<file path="src/rtl/rll_id_field_parser.sv">
`default_nettype none
// ---------------------------------------------------------------------------
// rll_id_field_parser : collects and CRC-checks an RLL ID field after a mark.
// Revision 1.0
// ---------------------------------------------------------------------------
module rll_id_field_parser #(
   parameter logic [15:0] CRC_INIT  = 16'hFFFF,
   parameter int unsigned TIMEOUT   = 512,
   parameter logic [7:0]  HEAD_MASK = 8'h0F
) (
   input  logic        clk,
   input  logic        reset_n,
   input  logic        enable,
   input  logic        id_mark,
   input  logic [7:0]  byte_in,
   input  logic        byte_valid,
   output logic        busy,
   output logic        id_valid,
   output logic        crc_error,
   output logic        timeout_error,
   output logic [15:0] cylinder,
   output logic [7:0]  head,
   output logic [7:0]  sector,
   output logic [15:0] crc_calc
);

   typedef enum logic [1:0] {
      IDLE    = 2'd0,
      COLLECT = 2'd1,
      CHECK   = 2'd2
   } state_t;

   localparam logic [15:0] TIMER_LAST = 16'(TIMEOUT - 1);

   state_t      state, state_nxt;
   logic [2:0]  idx;
   logic [15:0] timer;
   logic [15:0] crc, crc_nxt;
   logic [7:0]  hdr [4];
   logic        accept, last_byte, time_up;
   logic        pulse_ok, pulse_bad, pulse_to;

   // MSB-first CRC-16/CCITT, one whole byte per call
   function automatic logic [15:0] crc_byte(input logic [15:0] c, input logic [7:0] d);
      logic [15:0] r;
      r = c;
      for (int i = 7; i >= 0; i--) begin
         if (r[15] ^ d[i]) r = {r[14:0], 1'b0} ^ 16'h1021;
         else              r = {r[14:0], 1'b0};
      end
      return r;
   endfunction

   always_comb begin
      state_nxt = state;
      accept    = 1'b0;
      last_byte = 1'b0;
      time_up   = 1'b0;
      crc_nxt   = crc_byte(crc, byte_in);
      case (state)
         IDLE: begin
            if (id_mark) state_nxt = COLLECT;
         end
         COLLECT: begin
            // a mark always wins over a coincident byte
            if (id_mark) begin
               state_nxt = COLLECT;
            end else if (byte_valid) begin
               accept = 1'b1;
               if (idx == 3'd5) begin
                  last_byte = 1'b1;
                  state_nxt = CHECK;
               end
            end else if (timer == TIMER_LAST) begin
               time_up   = 1'b1;
               state_nxt = IDLE;
            end
         end
         CHECK: begin
            state_nxt = id_mark ? COLLECT : IDLE;
         end
         default: state_nxt = IDLE;
      endcase
   end

   always_ff @(posedge clk) begin
      if (!reset_n) begin
         state     <= IDLE;
         idx       <= 3'd0;
         timer     <= 16'd0;
         crc       <= CRC_INIT;
         crc_calc  <= 16'd0;
         cylinder  <= 16'd0;
         head      <= 8'd0;
         sector    <= 8'd0;
         pulse_ok  <= 1'b0;
         pulse_bad <= 1'b0;
         pulse_to  <= 1'b0;
         for (int i = 0; i < 4; i++) hdr[i] <= 8'd0;
      end else if (enable) begin
         state     <= state_nxt;
         pulse_ok  <= 1'b0;
         pulse_bad <= 1'b0;
         pulse_to  <= 1'b0;
         if (id_mark) begin
            idx   <= 3'd0;
            timer <= 16'd0;
            crc   <= CRC_INIT;
         end else if (accept) begin
            idx   <= idx + 3'd1;
            timer <= 16'd0;
            crc   <= crc_nxt;
            if (idx < 3'd4) hdr[idx[1:0]] <= byte_in;
            if (idx == 3'd3) crc_calc <= crc_nxt;
            // residue check: register folds to zero over header plus CRC
            if (last_byte) begin
               if (crc_nxt == 16'h0000) begin
                  pulse_ok <= 1'b1;
                  cylinder <= {hdr[0], hdr[1]};
                  head     <= hdr[2] & HEAD_MASK;
                  sector   <= hdr[3];
               end else begin
                  pulse_bad <= 1'b1;
               end
            end
         end else if (time_up) begin
            pulse_to <= 1'b1;
            timer    <= 16'd0;
         end else if (state == COLLECT) begin
            timer <= timer + 16'd1;
         end
      end
   end

   assign busy          = (state == COLLECT);
   assign id_valid      = pulse_ok  & enable;
   assign crc_error     = pulse_bad & enable;
   assign timeout_error = pulse_to  & enable;

endmodule
`default_nettype wire

</file>
<file path="config.mk">
export PLATFORM = ihp-sg13g2
export DESIGN_NAME = rll_id_field_parser
export DESIGN_NICKNAME = d
export VERILOG_FILES = /design/src/rtl/rll_id_field_parser.sv
export SDC_FILE = /design/constraint.sdc
export NUM_CORES = 1
export LEC_CHECK = 0
export BUFFER_PORTS_ARGS = -buffer_cell sg13g2_buf_4
export CAP_MARGIN = 20
export CORE_MARGIN = 20
export CORE_UTILIZATION = 30
export CTS_CLUSTER_SIZE = 5
export DETAILED_ROUTE_END_ITERATION = 8
export MAX_ROUTING_LAYER = Metal4
export RECOVER_POWER = 50
export SYNTH_ARGS = -nofsm -noshare
export SYNTH_HDL_FRONTEND = slang
export SYNTH_SLANG_ARGS = --single-unit
export TNS_END_PERCENT = 5
</file>
<file path="constraint.sdc">
create_clock -name clk -period 2.1 [get_ports clk]
set_clock_uncertainty 0.15 [all_clocks]
set_input_delay 0.42 -clock clk [delete_from_list [all_inputs] [get_ports clk]]
set_output_delay 0.42 -clock clk [all_outputs]
set_load 0.01 [all_outputs]
</file>
# --- Yosys cells after proc, flatten, opt, wreduce, memory -nomap -nowiden ---
# Memories as Yosys holds them, arrays and structs flattened. A register that Yosys moved wholly into a read port is not among the register bits.
# Index checks and enable logic that the tools add are counted.
totals:
  mem_bits_rw: 32
  output_inout_bits: 52
  n_memories: 1
  in_bits: 13
  reg_bits: 56
  word_cells: 109
mem_list:
  columns: ["memory", "depth", "width", "rd", "rd_clocked_by_memory_dff", "write_ports", "line", "source"]
  rows:
  - ["hdr", 4, 8, 4, 4, 4, "39", "logic [7:0] hdr [4];"]
classes:
  magnitude_cmp: 1
  eq_ne: 8
  n_addsub: 2
  muxes: 55
  n_reduce_logical: 14
  n_bitwise: 20
op_table:
  columns: ["op", "count"]
  rows:
  - ["13-bit two-way mux", 8]
  - ["16-bit two-way mux", 6]
  - ["1-bit two-way mux", 31]
  - ["3-bit NOT", 8]
  - ["16-bit by 1-bit adder with 16-bit output, second input constant", 1]
  - ["16-bit by 9-bit equality test with 1-bit output, second input constant", 1]
  - ["16-bit logical NOT", 1]
  - ["2-bit two-way mux", 6]
  - ["8-bit two-way mux", 1]
  - ["4-bit by 3-bit != test with 1-bit output, second input constant", 2]
  - ["4-bit AND reduction", 2]
  - ["8-bit OR reduction", 1]
  - ["1-bit XOR", 8]
  - ["3-bit two-way mux", 2]
  - ["2-bit one-hot mux with 3 select lines", 1]
  - ["5-bit AND reduction", 1]
  - ["1-bit logical NOT", 4]
  - ["2-bit AND reduction", 2]
  - ["4-bit nonzero test", 1]
  - ["3-bit by 1-bit adder with 3-bit output, second input constant", 1]
  - ["1-bit AND", 3]
  - ["3-bit by 2-bit equality test with 1-bit output, second input constant", 1]
  - ["3-bit equality test, second input constant", 1]
  - ["3-bit less-than comparator, second input constant", 1]
  - ["other kinds (6)", 6]

# --- Depth between registers and ports, before layout ---
# Gate-level depths: netlist of the first run.
logic_depth:
  word_depth: 21
  mapped_depth: 9
  mapped_depth_nobuf: 7

# --- Worst setup path after synthesis of the first run ---
# OpenSTA, ideal clock, no wires.
synth_path:
  path_type: "input port to flip-flop"
  start: "input byte_in[6]"
  end: "register cylinder[10] (read register of hdr)"
  setup_ps: 118
  t_required_ps: 1832
  arrival_ps: 1619
  path_stages: 8
  path_slack_ps: 214
  n_path_buf: 2
  path_cell_list: "xor2_1 xnor2_1 xnor2_1 and4_1 nand3_1 buf_4 buf_8 mux2_1"
synth_via:
  elab_chain_cells: 11
  elab_cells_between_ends: 12
  classes_between: "mux: 7; bitwise: 3; reduce/logical: 2"
synth_rtl:
  columns: ["item", "line", "source"]
  rows:
  - ["from (decl)", "15", "input logic [7:0] byte_in,"]
  - ["1-bit XOR *", "48", "if (r[15] ^ d[i]) r = {r[14:0], 1'b0} ^ 16'h1021;"]
  - ["13-bit two-way mux *", "48", null]
  - ["13-bit two-way mux (3 in a row)", "48", null]
  - ["13-bit two-way mux *", "48", null]
  - ["3-bit NOT (no line)", null, null]
  - ["13-bit two-way mux (2 in a row)", "48", null]
  - ["16-bit logical NOT *", "117", "if (crc_nxt == 16'h0000) begin"]
  - ["5-bit AND reduction (no line) *", null, null]
  - ["to (decl)", "21", "output logic [15:0] cylinder,"]
# Every way passes the cells marked *; elsewhere a longest branch is shown, timed or not.
# A chain may end at the register's enable or synchronous reset.

# --- Worst setup path after layout of the first run ---
layout_path:
  start: "input byte_in[6]"
  end: "register sector[3] (read register of hdr)"
layout_via:
  elab_chain_cells: 11
  elab_cells_between_ends: 12
  classes_between: "mux: 7; bitwise: 3; reduce/logical: 2"
layout_rtl:
  columns: ["item", "line", "source"]
  rows:
  - ["1-bit XOR *", "48", null]
  - ["13-bit two-way mux *", "48", null]
  - ["13-bit two-way mux (3 in a row)", "48", null]
  - ["13-bit two-way mux *", "48", null]
  - ["3-bit NOT (no line)", null, null]
  - ["13-bit two-way mux (2 in a row)", "48", null]
  - ["16-bit logical NOT *", "117", null]
  - ["5-bit AND reduction (no line) *", null, null]
  - ["to (decl)", "23", "output logic [7:0] sector,"]
# Marked as above.

==> results_dict.tcl, run 1 <==
set metrics [dict create \
    core.rowCount 46 \
    syn-mean-instance-area_um2 18.92 \
    grt_overflow 0 \
    critPathTopFamily "buffers and inverters" \
    netSwitchingPower_w 0.0007016 \
    floorplan.core_area_um2 30960 \
    power_density_nw_per_um2 401.2 \
    fmaxAchievable_ghz 0.5750 \
    worst_rel_slew_slack_pct 83.38 \
    timing.critical_path.buf_inv 4 \
    launch_instance_of_the_worst_min_delay_path "crc_calc[14]$_SDFFE_PN0P_" \
    violations "max-fanout violations" \
    antenna_found_initial 0 \
    clock-sinks 112 \
    timing_worst_slew_pin_value_ns 0.4166 \
    run_status "finished with violations" \
    drt-initial-drc-count 156 \
    detailedRoute.firstPassIterationCount 4 \
    grt_start_max_net_pins 17 \
    multi_input_area_um2 3631 \
    hold_viol_final 0 \
    insertion_delay_ns 0.30 \
    hold_end "crc_calc[14]$_SDFFE_PN0P_" \
    grt_setup_unrepaired "false" \
    chipHeight_um 218.5 \
    setup.worst_path.end_class "flop" \
    final.min_clock_period_ns 1.739 \
    post_route_cells_drive_above_1_share_pct 4.930 \
    rrSetupSlack_ns 0.37 \
    ys_seq_elements 112 \
    cts-root-to-sink-buffers 2 \
    post_synth_num_cell_types 30 \
    cts_buf_count 17 \
    critPathRequiredTime_ns 2.13 \
    pwr-share-seq_pct 60.2 \
    syn-cell-area_um2 9556 \
    timing.hold.worst.class "reg2reg" \
    post_cts_hold_buffer_count 0 \
    internal_power_w 0.004047 \
    route.detailed.vias_per_inst 5.141 \
    switching_share_pct 14.77 \
    critical_path.max_fanout 8 \
    cpMaxStageDelayCell "buf_2" \
    path_class "in2reg" \
    num_vias 3650 \
    nature_of_the_critical_path_startpoint "input pin" \
    hpwl_um 13100 \
    floorplan.tapcells 0 \
    num-nets-final 725 \
    ctsResizeCount 0 \
    timing.hold.worst_path_depth 2 \
    final-setup-viol-count 0 \
    number_of_max_fanout_violations_in_the_final_report 1 \
    timing.hold.ws_ns 0.1309 \
    power.combinational.fraction_pct 3.6 \
    gp_routability_congestion 0.6068 \
    max_cap_violations 0 \
    cts_max_level 4 \
    boundary_pin_count 65 \
    clockPowerShare_pct 36.3 \
    grt_util_all_layers_pct 6.643 \
    synthCells 505 \
    commonest_cells_after_routing_fill_and_taps_aside "112 x dfrbpq_1, 112 x tiehi, 76 x buf_1" \
    initial_core_util_pct 30.86 \
    cts_tree "built" \
    drt.antenna.violating_nets 0 \
    clk_pin_slew_worst_paths_ns 0.03 \
    number_of_global_route_vias_before_repair 3927 \
    portBuffers 60 \
    root_buffer "buf_8" \
    ff_latch_area_um2 5487 \
    power.leakage_nw 1246 \
    fill_cells 1961 \
    crit_path_cell_trace "buf_4, xor2_1, buf_1, xnor2_1, nand3_1, a221oi_1, nand3_1, buf_2, buf_2, mux2_1" \
    post-cts-setup-buffers 0 \
    critical-path-max-stage-delay_ns 0.16 \
    grt_first_pass_wirelength_um 25880 \
    dieWidth_um 218.5 \
    die_area_um2 47730 \
    timing.rr.start "crc[14]$_SDFFE_PN1P_" \
    wl_um 16710 \
    wl_per_cell_um 23.54 \
    seq_area_frac_synth_pct 57.42 \
    r2r-end "sector[3]$_SDFFE_PN0P_" \
    antennaDiodeCount 0 \
    synthesis.yosys.warnings 1 \
    totalNegativeSetupSlack_ns 0 \
    drc_errors 0 \
    r2r.worst_path.cells 9 \
    peakVddDrop_mv 5.874 \
    critPathArrivalTime_ns 1.77 \
    final.period_utilization_pct 82.82 \
    syn_to_final_growth_pct 23.88 \
    final-max-slew-violation-count 0 \
]
state kept, by name, summed over array words and instances (netlist names):
name       count
pulse_bad      1
pulse_to       1
cylinder      16
state          2
crc           16
pulse_ok       1
sector         8
idx            3
timer         16
head           4
hdr           28
crc_calc      16
synth_stat cells (all sizes together):
library cell,count,share of area (%)
a21o,1,0.13
a21oi,18,1.7
a221oi,2,0.30
a22oi,18,2.0
and2,66,6.3
and3,2,0.27
and4,6,0.91
buf,34,2.8
dfrbpq,112,57
inv,28,1.6
mux2,49,9.3
nand2,37,2.8
nand2b,11,1.0
nand3,12,1.1
nand3b,3,0.40
nand4,6,0.68
nor2,24,1.8
nor2b,3,0.28
nor3,7,0.66
nor4,2,0.23
o21ai,24,2.3
or2,1,0.095
or3,1,0.13
tiehi,1,0.076
tielo,1,0.076
xnor2,22,3.3
xor2,14,2.1
per-layer routing:
metal	track usage, %	up-vias	wire (um)
Metal5	-	-	0
Metal4	0	0	141
Metal3	8.346	36	7958
Metal2	11.09	1558	8612
Metal1	-	2056	-
power groups by stage:
stage               logic, W  clock network [W]  registers, W
CTS                 0.000169            0.00177       0.00286
global route        0.000191            0.00185       0.00286
detailed placement  0.000168                  0       0.00288
finish              0.000170            0.00172       0.00286
floorplan           0.000104                  0       0.00288
global placement    0.000168                  0       0.00288
tightest hold or removal path, delay by kind of cell, from the launching register on:
family          cells  cell delay, ns
simple gates        1            0.04
compound gates      1            0.04
flops               1            0.18
worst max path at each step:
stage                               from                        end  slack (ns)  depth (start not counted)
CTS                           byte_in[6]     sector[3]$_SDFFE_PN0P_        0.39                         10
finish                        byte_in[6]     sector[3]$_SDFFE_PN0P_        0.36                         10
detailed placement            byte_in[6]     sector[5]$_SDFFE_PN0P_        0.08                         10
global route        crc[14]$_SDFFE_PN1P_     sector[1]$_SDFFE_PN0P_        0.28                          9
global placement              byte_in[6]     sector[1]$_SDFFE_PN0P_        0.10                         10
floorplan                     byte_in[6]  cylinder[10]$_SDFFE_PN0P_        0.21                          8
area by class of cell:
cell class | instances | area share, %
flip-flops and latches | 112 | 46.34
repair buffers | 108 | 8.261
clock buffers | 17 | 6.329
tie cells | 116 | 7.111
inverters | 28 | 1.287
multi-input cells | 329 | 30.67
logic make-up after synthesis:
| family | count (synthesis) | synth area share, % |
|---|---|---|
| multiplexers | 49 | 9.304 |
| AND/OR/NAND/NOR | 181 | 16.75 |
| other | 2 | 0.1519 |
| buffers and inverters | 62 | 4.443 |
| flip-flops | 112 | 57.42 |
| AO/OA/AOI/OAI | 63 | 6.468 |
| XOR/XNOR | 36 | 5.468 |
stage by stage:
stage | util (%) | area, um2 | std cells | power (W) | setup WS, ns
5_1_grt | 38.23 | 11840 | 710 | 0.004893 | 0.2842
6_report | 38.23 | 11840 | 710 | 0.004750 | 0.3609
3_5_place_dp | 36.63 | 11340 | 693 | 0.003051 | 0.07871
4_1_cts | 39.05 | 12090 | 710 | 0.004792 | 0.3887
2_1_floorplan | - | 10380 | 619 | 0.002987 | 0.2136
3_3_place_gp | 36.63 | 11340 | 693 | 0.003052 | 0.1001
(Power assumes the default switching activity.)
==> run 2, diff against run 1 <==
==> constraint.sdc (replaced) <==
create_clock -name clk -period 1.7 [get_ports clk]
set_clock_uncertainty 0.15 [all_clocks]
set_input_delay 0.34 -clock clk [delete_from_list [all_inputs] [get_ports clk]]
set_output_delay 0.34 -clock clk [all_outputs]
set_load 0.01 [all_outputs]
==> run 2 against run 1 <==
Compared with the run above: final area up 2.3%; first-iteration DRC count down 29%; cell count up 3.2%; setup slack worse by 0.27 ns; die area did not move; register-to-register slack got worse by 0.28 ns; total power increased by 24%; via count did not move; count of clock-buffer cells in the layout did not move; core utilization is 0.86 points higher; the flow still finishes with violations (max-fanout violations); clock power is 23% higher; non-clock buffer count up 23.
==> results_dict.tcl, run 2 (synthesized netlist as in run 1, its figures left out) <==
set metrics [dict create \
    wl_per_cell_um 22.42 \
    drt-initial-drc-count 110 \
    final.period_utilization_pct 94.56 \
    route.detailed.vias_per_inst 4.980 \
    detailedRoute.firstPassIterationCount 4 \
    critPathRequiredTime_ns 1.73 \
    antennaDiodeCount 0 \
    cts_max_level 4 \
    drc_errors 0 \
    fill_cells 1955 \
    portBuffers 60 \
    cts_buf_count 17 \
    die_area_um2 47730 \
    crit_path_cell_trace "xnor2_1, buf_1, and4_1, nand3_1, a221oi_1, nand3_1, buf_4, buf_1, mux2_1" \
    use_metal2_pct 10.66 \
    post_route_cells_drive_above_1_share_pct 5.730 \
    utilization_pct 39.10 \
    peakVddDrop_mv 19.35 \
    run_status "finished with violations" \
    globalRoutemetal3Util_pct 8.311 \
    initial_core_util_pct 30.86 \
    placed_cells 713 \
    nature_of_the_critical_path_startpoint "flop" \
    critPathArrivalTime_ns 1.64 \
    largest_register_ffs 28 \
    root_buffer "buf_8" \
    wl_um 16440 \
    hpwl_um 13260 \
    fmaxAchievable_ghz 0.6221 \
    largest-register "hdr" \
    critical-path-max-stage-delay_ns 0.19 \
    critical_path.max_fanout 5 \
    worst_rel_slew_slack_pct 89.79 \
    metal4_length_um 208 \
    timing.hold.worst.class "in2reg" \
    antenna_found_initial 0 \
    max_cap_violations 0 \
    grt_overflow 0 \
    power_density_nw_per_um2 485.1 \
    path_class "reg2reg" \
    core.rowCount 46 \
    number_of_max_fanout_violations_in_the_final_report 1 \
    violations "max-fanout violations" \
    detailroute.wirelength.metal3_um 7945 \
    power.leakage_nw 1233 \
    most_used_routing_layer_in_global_routing "Metal2" \
    clk_pin_slew_worst_paths_ns 0.03 \
    cts-root-to-sink-buffers 2 \
    floorplan.tapcells 0 \
    chipHeight_um 218.5 \
    num_vias 3650 \
    hold_viol_final 0 \
    grt_util_all_layers_pct 6.497 \
    insertion_delay_ns 0.30 \
    timing_worst_slew_pin_value_ns 0.2560 \
    grt_first_pass_wirelength_um 25370 \
    floorplan.core_area_um2 30960 \
    final-setup-viol-count 0 \
    final-max-slew-violation-count 0 \
    commonest_cells_after_routing_fill_and_taps_aside "112 x dfrbpq_1, 112 x tiehi, 90 x buf_1" \
    boundary_pin_count 65 \
    drt.antenna.violating_nets 0 \
    clock-sinks 112 \
    final.min_clock_period_ns 1.608 \
    setup.worst_path.end_class "flop" \
    finish.cell_count_without_fillers 733 \
    ctsResizeCount 0 \
    num-nets-final 748 \
    gp_routability_congestion 0.6030 \
    cts_tree "built" \
    syn_to_final_growth_pct 26.68 \
    totalNegativeSetupSlack_ns 0 \
    number_of_global_route_vias_before_repair 3967 \
    grt_start_max_net_pins 17 \
    dieWidth_um 218.5 \
    grt_setup_unrepaired "false" \
    detail_route.wirelength.metal2_um 8284 \
    grt_use_metal4_pct 0 \
    cpMaxStageDelayCell "dfrbpq_1" \
]
-- run 2: changes by cell type in the layout (fill, tap and decap cells not counted), sizes merged --
cell	before	now
buf	111	132
dlygate4sd2	14	16
-- run 2: critical path, delay by kind of cell, from the launching register on --
family,cells,cell delay [ns]
xor gates and xnor gates,1,0.16
DFF,1,0.19
AOI/OAI and AO/OA,1,0.13
buffers and inverters,3,0.36
muxes,1,0.15
and+or+nand+nor,3,0.36
-- run 2: per-stage QoR --
| stage | instance area [um2] | hold WS [ns] | power (W) | setup WS (ns) |
|---|---|---|---|---|
| 2_1_floorplan | 10380 | 0.1284 | 0.003690 | -0.1064 |
| 5_1_grt | 12110 | 0.04614 | 0.006035 | 0.0006635 |
| 4_1_cts | 12310 | 0.06979 | 0.005917 | 0.03294 |
| 3_5_place_dp | 11560 | 0.1309 | 0.003781 | -0.1381 |
| 3_3_place_gp | 11560 | 0.1300 | 0.003783 | -0.1414 |
| 6_report | 12110 | 0.07515 | 0.005873 | 0.09246 |
-- run 2: final timing paths --
path,from,depth (start not counted),end,slack (ns)
max,crc[12]$_SDFFE_PN1P_,9,head[3]$_SDFFE_PN0P_,0.09
min,reset_n,2,idx[0]$_SDFFE_PN0P_,0.08
max reg2reg,crc[12]$_SDFFE_PN1P_,9,head[3]$_SDFFE_PN0P_,0.09
min reg2reg,crc_calc[9]$_SDFFE_PN0P_,2,crc_calc[9]$_SDFFE_PN0P_,0.13
-- run 2: layer usage --
metal,up-vias,share of wire (%)
Metal1,2099,-
Metal2,1518,50
Metal3,33,48
Metal4,0,1.3
Metal5,-,0
-- run 2: area by class of cell --
class | instances | area, um2 | share of cell area, %
tie cells | 116 | 841.9 | 6.954
repair buffers | 131 | 1245 | 10.28
clock buffers | 17 | 749.3 | 6.190
multi-input cells | 329 | 3631 | 29.99
flip-flops and latches | 112 | 5487 | 45.32
inverters | 28 | 152.4 | 1.259
-- run 2: power by group --
part | switching, W | internal (W) | total (W)
Sequential | 0.00000357 | 0.00353 | 0.00353
Combinational | 0.000148 | 0.0000776 | 0.000225
Clock | 0.000708 | 0.00141 | 0.00212
-- run 2: what timing repair did --
action | in CTS | in global routing
endpoints found under the setup margin | 0 | 20
setup buffers | 0 | 3
hold buffers | 0 | 0
==> run 3, diff against run 2 <==
--- a/config.mk
+++ b/config.mk
@@ -7,11 +7,11 @@
 export LEC_CHECK = 0
 export BUFFER_PORTS_ARGS = -buffer_cell sg13g2_buf_4
 export CAP_MARGIN = 20
-export CORE_MARGIN = 20
-export CORE_UTILIZATION = 30
+export CORE_UTILIZATION = 45
 export CTS_CLUSTER_SIZE = 5
 export DETAILED_ROUTE_END_ITERATION = 8
 export MAX_ROUTING_LAYER = Metal4
+export PLACE_DENSITY = 0.66
 export RECOVER_POWER = 50
 export SYNTH_ARGS = -nofsm -noshare
 export SYNTH_HDL_FRONTEND = slang
==> run 3 against run 2 <==
Compared with the run above: the flow still finishes with violations (max-fanout violations); sequential power hardly changed; hold slack better by 0.050 ns; largest power group unchanged; count of clock-buffer cells in the layout stayed put; largest cell class unchanged; register-to-register slack hardly changed.
==> results_dict.tcl, run 3 (synthesized netlist as in run 1, its figures left out) <==
set metrics [dict create \
    post_route_cells_drive_above_1_share_pct 5.457 \
    drc_errors 0 \
    dieWidth_um 180.7 \
    final-setup-viol-count 0 \
    cts_tree "built" \
    critical_path.max_fanout 8 \
    critPathRequiredTime_ns 1.73 \
    syn_to_final_growth_pct 28.14 \
    final.min_clock_period_ns 1.609 \
    portBuffers 60 \
    run_status "finished with violations" \
    clk_pin_slew_worst_paths_ns 0.03 \
    total_power_w 0.005881 \
    number_of_max_fanout_violations_in_the_final_report 1 \
    setup.worst_path.end_class "flop" \
    number_of_global_route_vias_before_repair 4182 \
    grt_overflow 0 \
    insertion_delay_ns 0.30 \
    final.period_utilization_pct 94.62 \
    fill_cells 1108 \
    timing.rr.start "crc[10]$_SDFFE_PN1P_" \
    peakVddDrop_mv 14.14 \
    chipHeight_um 180.7 \
    launch_instance_of_the_worst_min_delay_path "reset_n" \
    antenna_found_initial 0 \
    die_area_um2 32660 \
    nature_of_the_critical_path_startpoint "flop" \
    cts_buf_count 17 \
    core.rowCount 38 \
    layout_setup_ws_ns 0.09147 \
    drt-initial-drc-count 180 \
    worst_rel_slew_slack_pct 88.68 \
    grt_setup_unrepaired "true" \
    drt.antenna.violating_nets 0 \
    grt_start_max_net_pins 17 \
    max_cap_violations 0 \
    wl_per_cell_um 22.58 \
    hpwl_um 13040 \
    post_cts_hold_buffer_count 0 \
    num_vias 3889 \
    post-cts-setup-buffers 0 \
    timing_worst_slew_pin_value_ns 0.2839 \
    root_buffer "buf_8" \
    gp_routability_congestion 0.6200 \
    violations "max-fanout violations" \
    worst_setup_timing_slack_at_the_placement_stage_ns -0.1257 \
    hold_viol_final 0 \
    floorplan.core_area_um2 20890 \
    clock-sinks 112 \
    critPathArrivalTime_ns 1.64 \
    fmaxAchievable_ghz 0.6217 \
    detailedRoute.firstPassIterationCount 4 \
    cts_max_level 4 \
    grt_first_pass_wirelength_um 26790 \
    cts-root-to-sink-buffers 2 \
    route.detailed.vias_per_inst 5.306 \
    commonest_cells_after_routing_fill_and_taps_aside "112 x dfrbpq_1, 112 x tiehi, 74 x buf_1" \
    path_class "reg2reg" \
    boundary_pin_count 65 \
    floorplan.tapcells 0 \
    crit_start "crc[10]$_SDFFE_PN1P_" \
    initial_core_util_pct 45.74 \
    wl_um 16550 \
    grt_util_all_layers_pct 9.820 \
    num-nets-final 748 \
    power.leakage_nw 608.5 \
    final-max-slew-violation-count 0 \
    timing.hold.worst.class "in2reg" \
    largest_register_ffs 28 \
    largest-register "hdr" \
    antennaDiodeCount 0 \
    power_density_nw_per_um2 480.3 \
]
run 3: critical path: stages (launching register included):
cell	delay, ns
dfrbpq_1	0.19
xor2_1	0.16
xnor2_1	0.20
xnor2_1	0.16
and4_1	0.18
nand3_1	0.08
buf_4	0.14
buf_8	0.10
mux2_1	0.13
run 3: final cells by class:
| type | instances | area, um2 | area share, % |
|---|---|---|---|
| multi-input cells | 329 | 3634 | 29.68 |
| clock buffers | 17 | 749.3 | 6.119 |
| repair buffers | 131 | 1381 | 11.28 |
| flip-flops and latches | 112 | 5487 | 44.81 |
| tie cells | 116 | 841.9 | 6.875 |
| inverters | 28 | 152.4 | 1.245 |
run 3: repair_timing:
| item | in CTS | in global routing |
|---|---|---|
| gates resized for setup | 0 | 1 |
| setup endpoints to repair | 0 | 26 |
| hold endpoints to repair | 0 | 0 |
run 3: worst paths after layout:
path,end,slack (ns),depth (start not counted)
worst max-delay path,cylinder[3]$_SDFFE_PN0P_,0.09,8
worst max register to register,cylinder[3]$_SDFFE_PN0P_,0.09,8
worst min-delay path,idx[2]$_SDFFE_PN0P_,0.13,3
worst min register to register,crc_calc[7]$_SDFFE_PN0P_,0.13,2
run 3: routing by layer:
layer   part of all wire (%)  track usage (%)  wire length [um]
Metal5                     0                -                 0
Metal4                  0.67                0               111
Metal3                    44            10.87              7255
Metal2                    55            18.27              9181
run 3: per-stage QoR:
stage                     TNS (ns)  utilization (%)  std cells  hold slack, ns  instance area [um2]
after global routing      -0.06201            58.62        733          0.1270                12250
after detailed placement    -3.144            55.47        716          0.1323                11590
after CTS                        0            59.06        733          0.1196                12340
after global placement      -2.679            55.47        716          0.1282                11590
after floorplan             -1.751                -        619          0.1284                10380
final                            0            58.62        733          0.1252                12250
run 3: where the power goes:
part	internal (W)	switching, W
Combinational	0.0000750	0.000150
Sequential	0.00353	0.00000358
Clock	0.00141	0.000717
Total	0.00501	0.000871
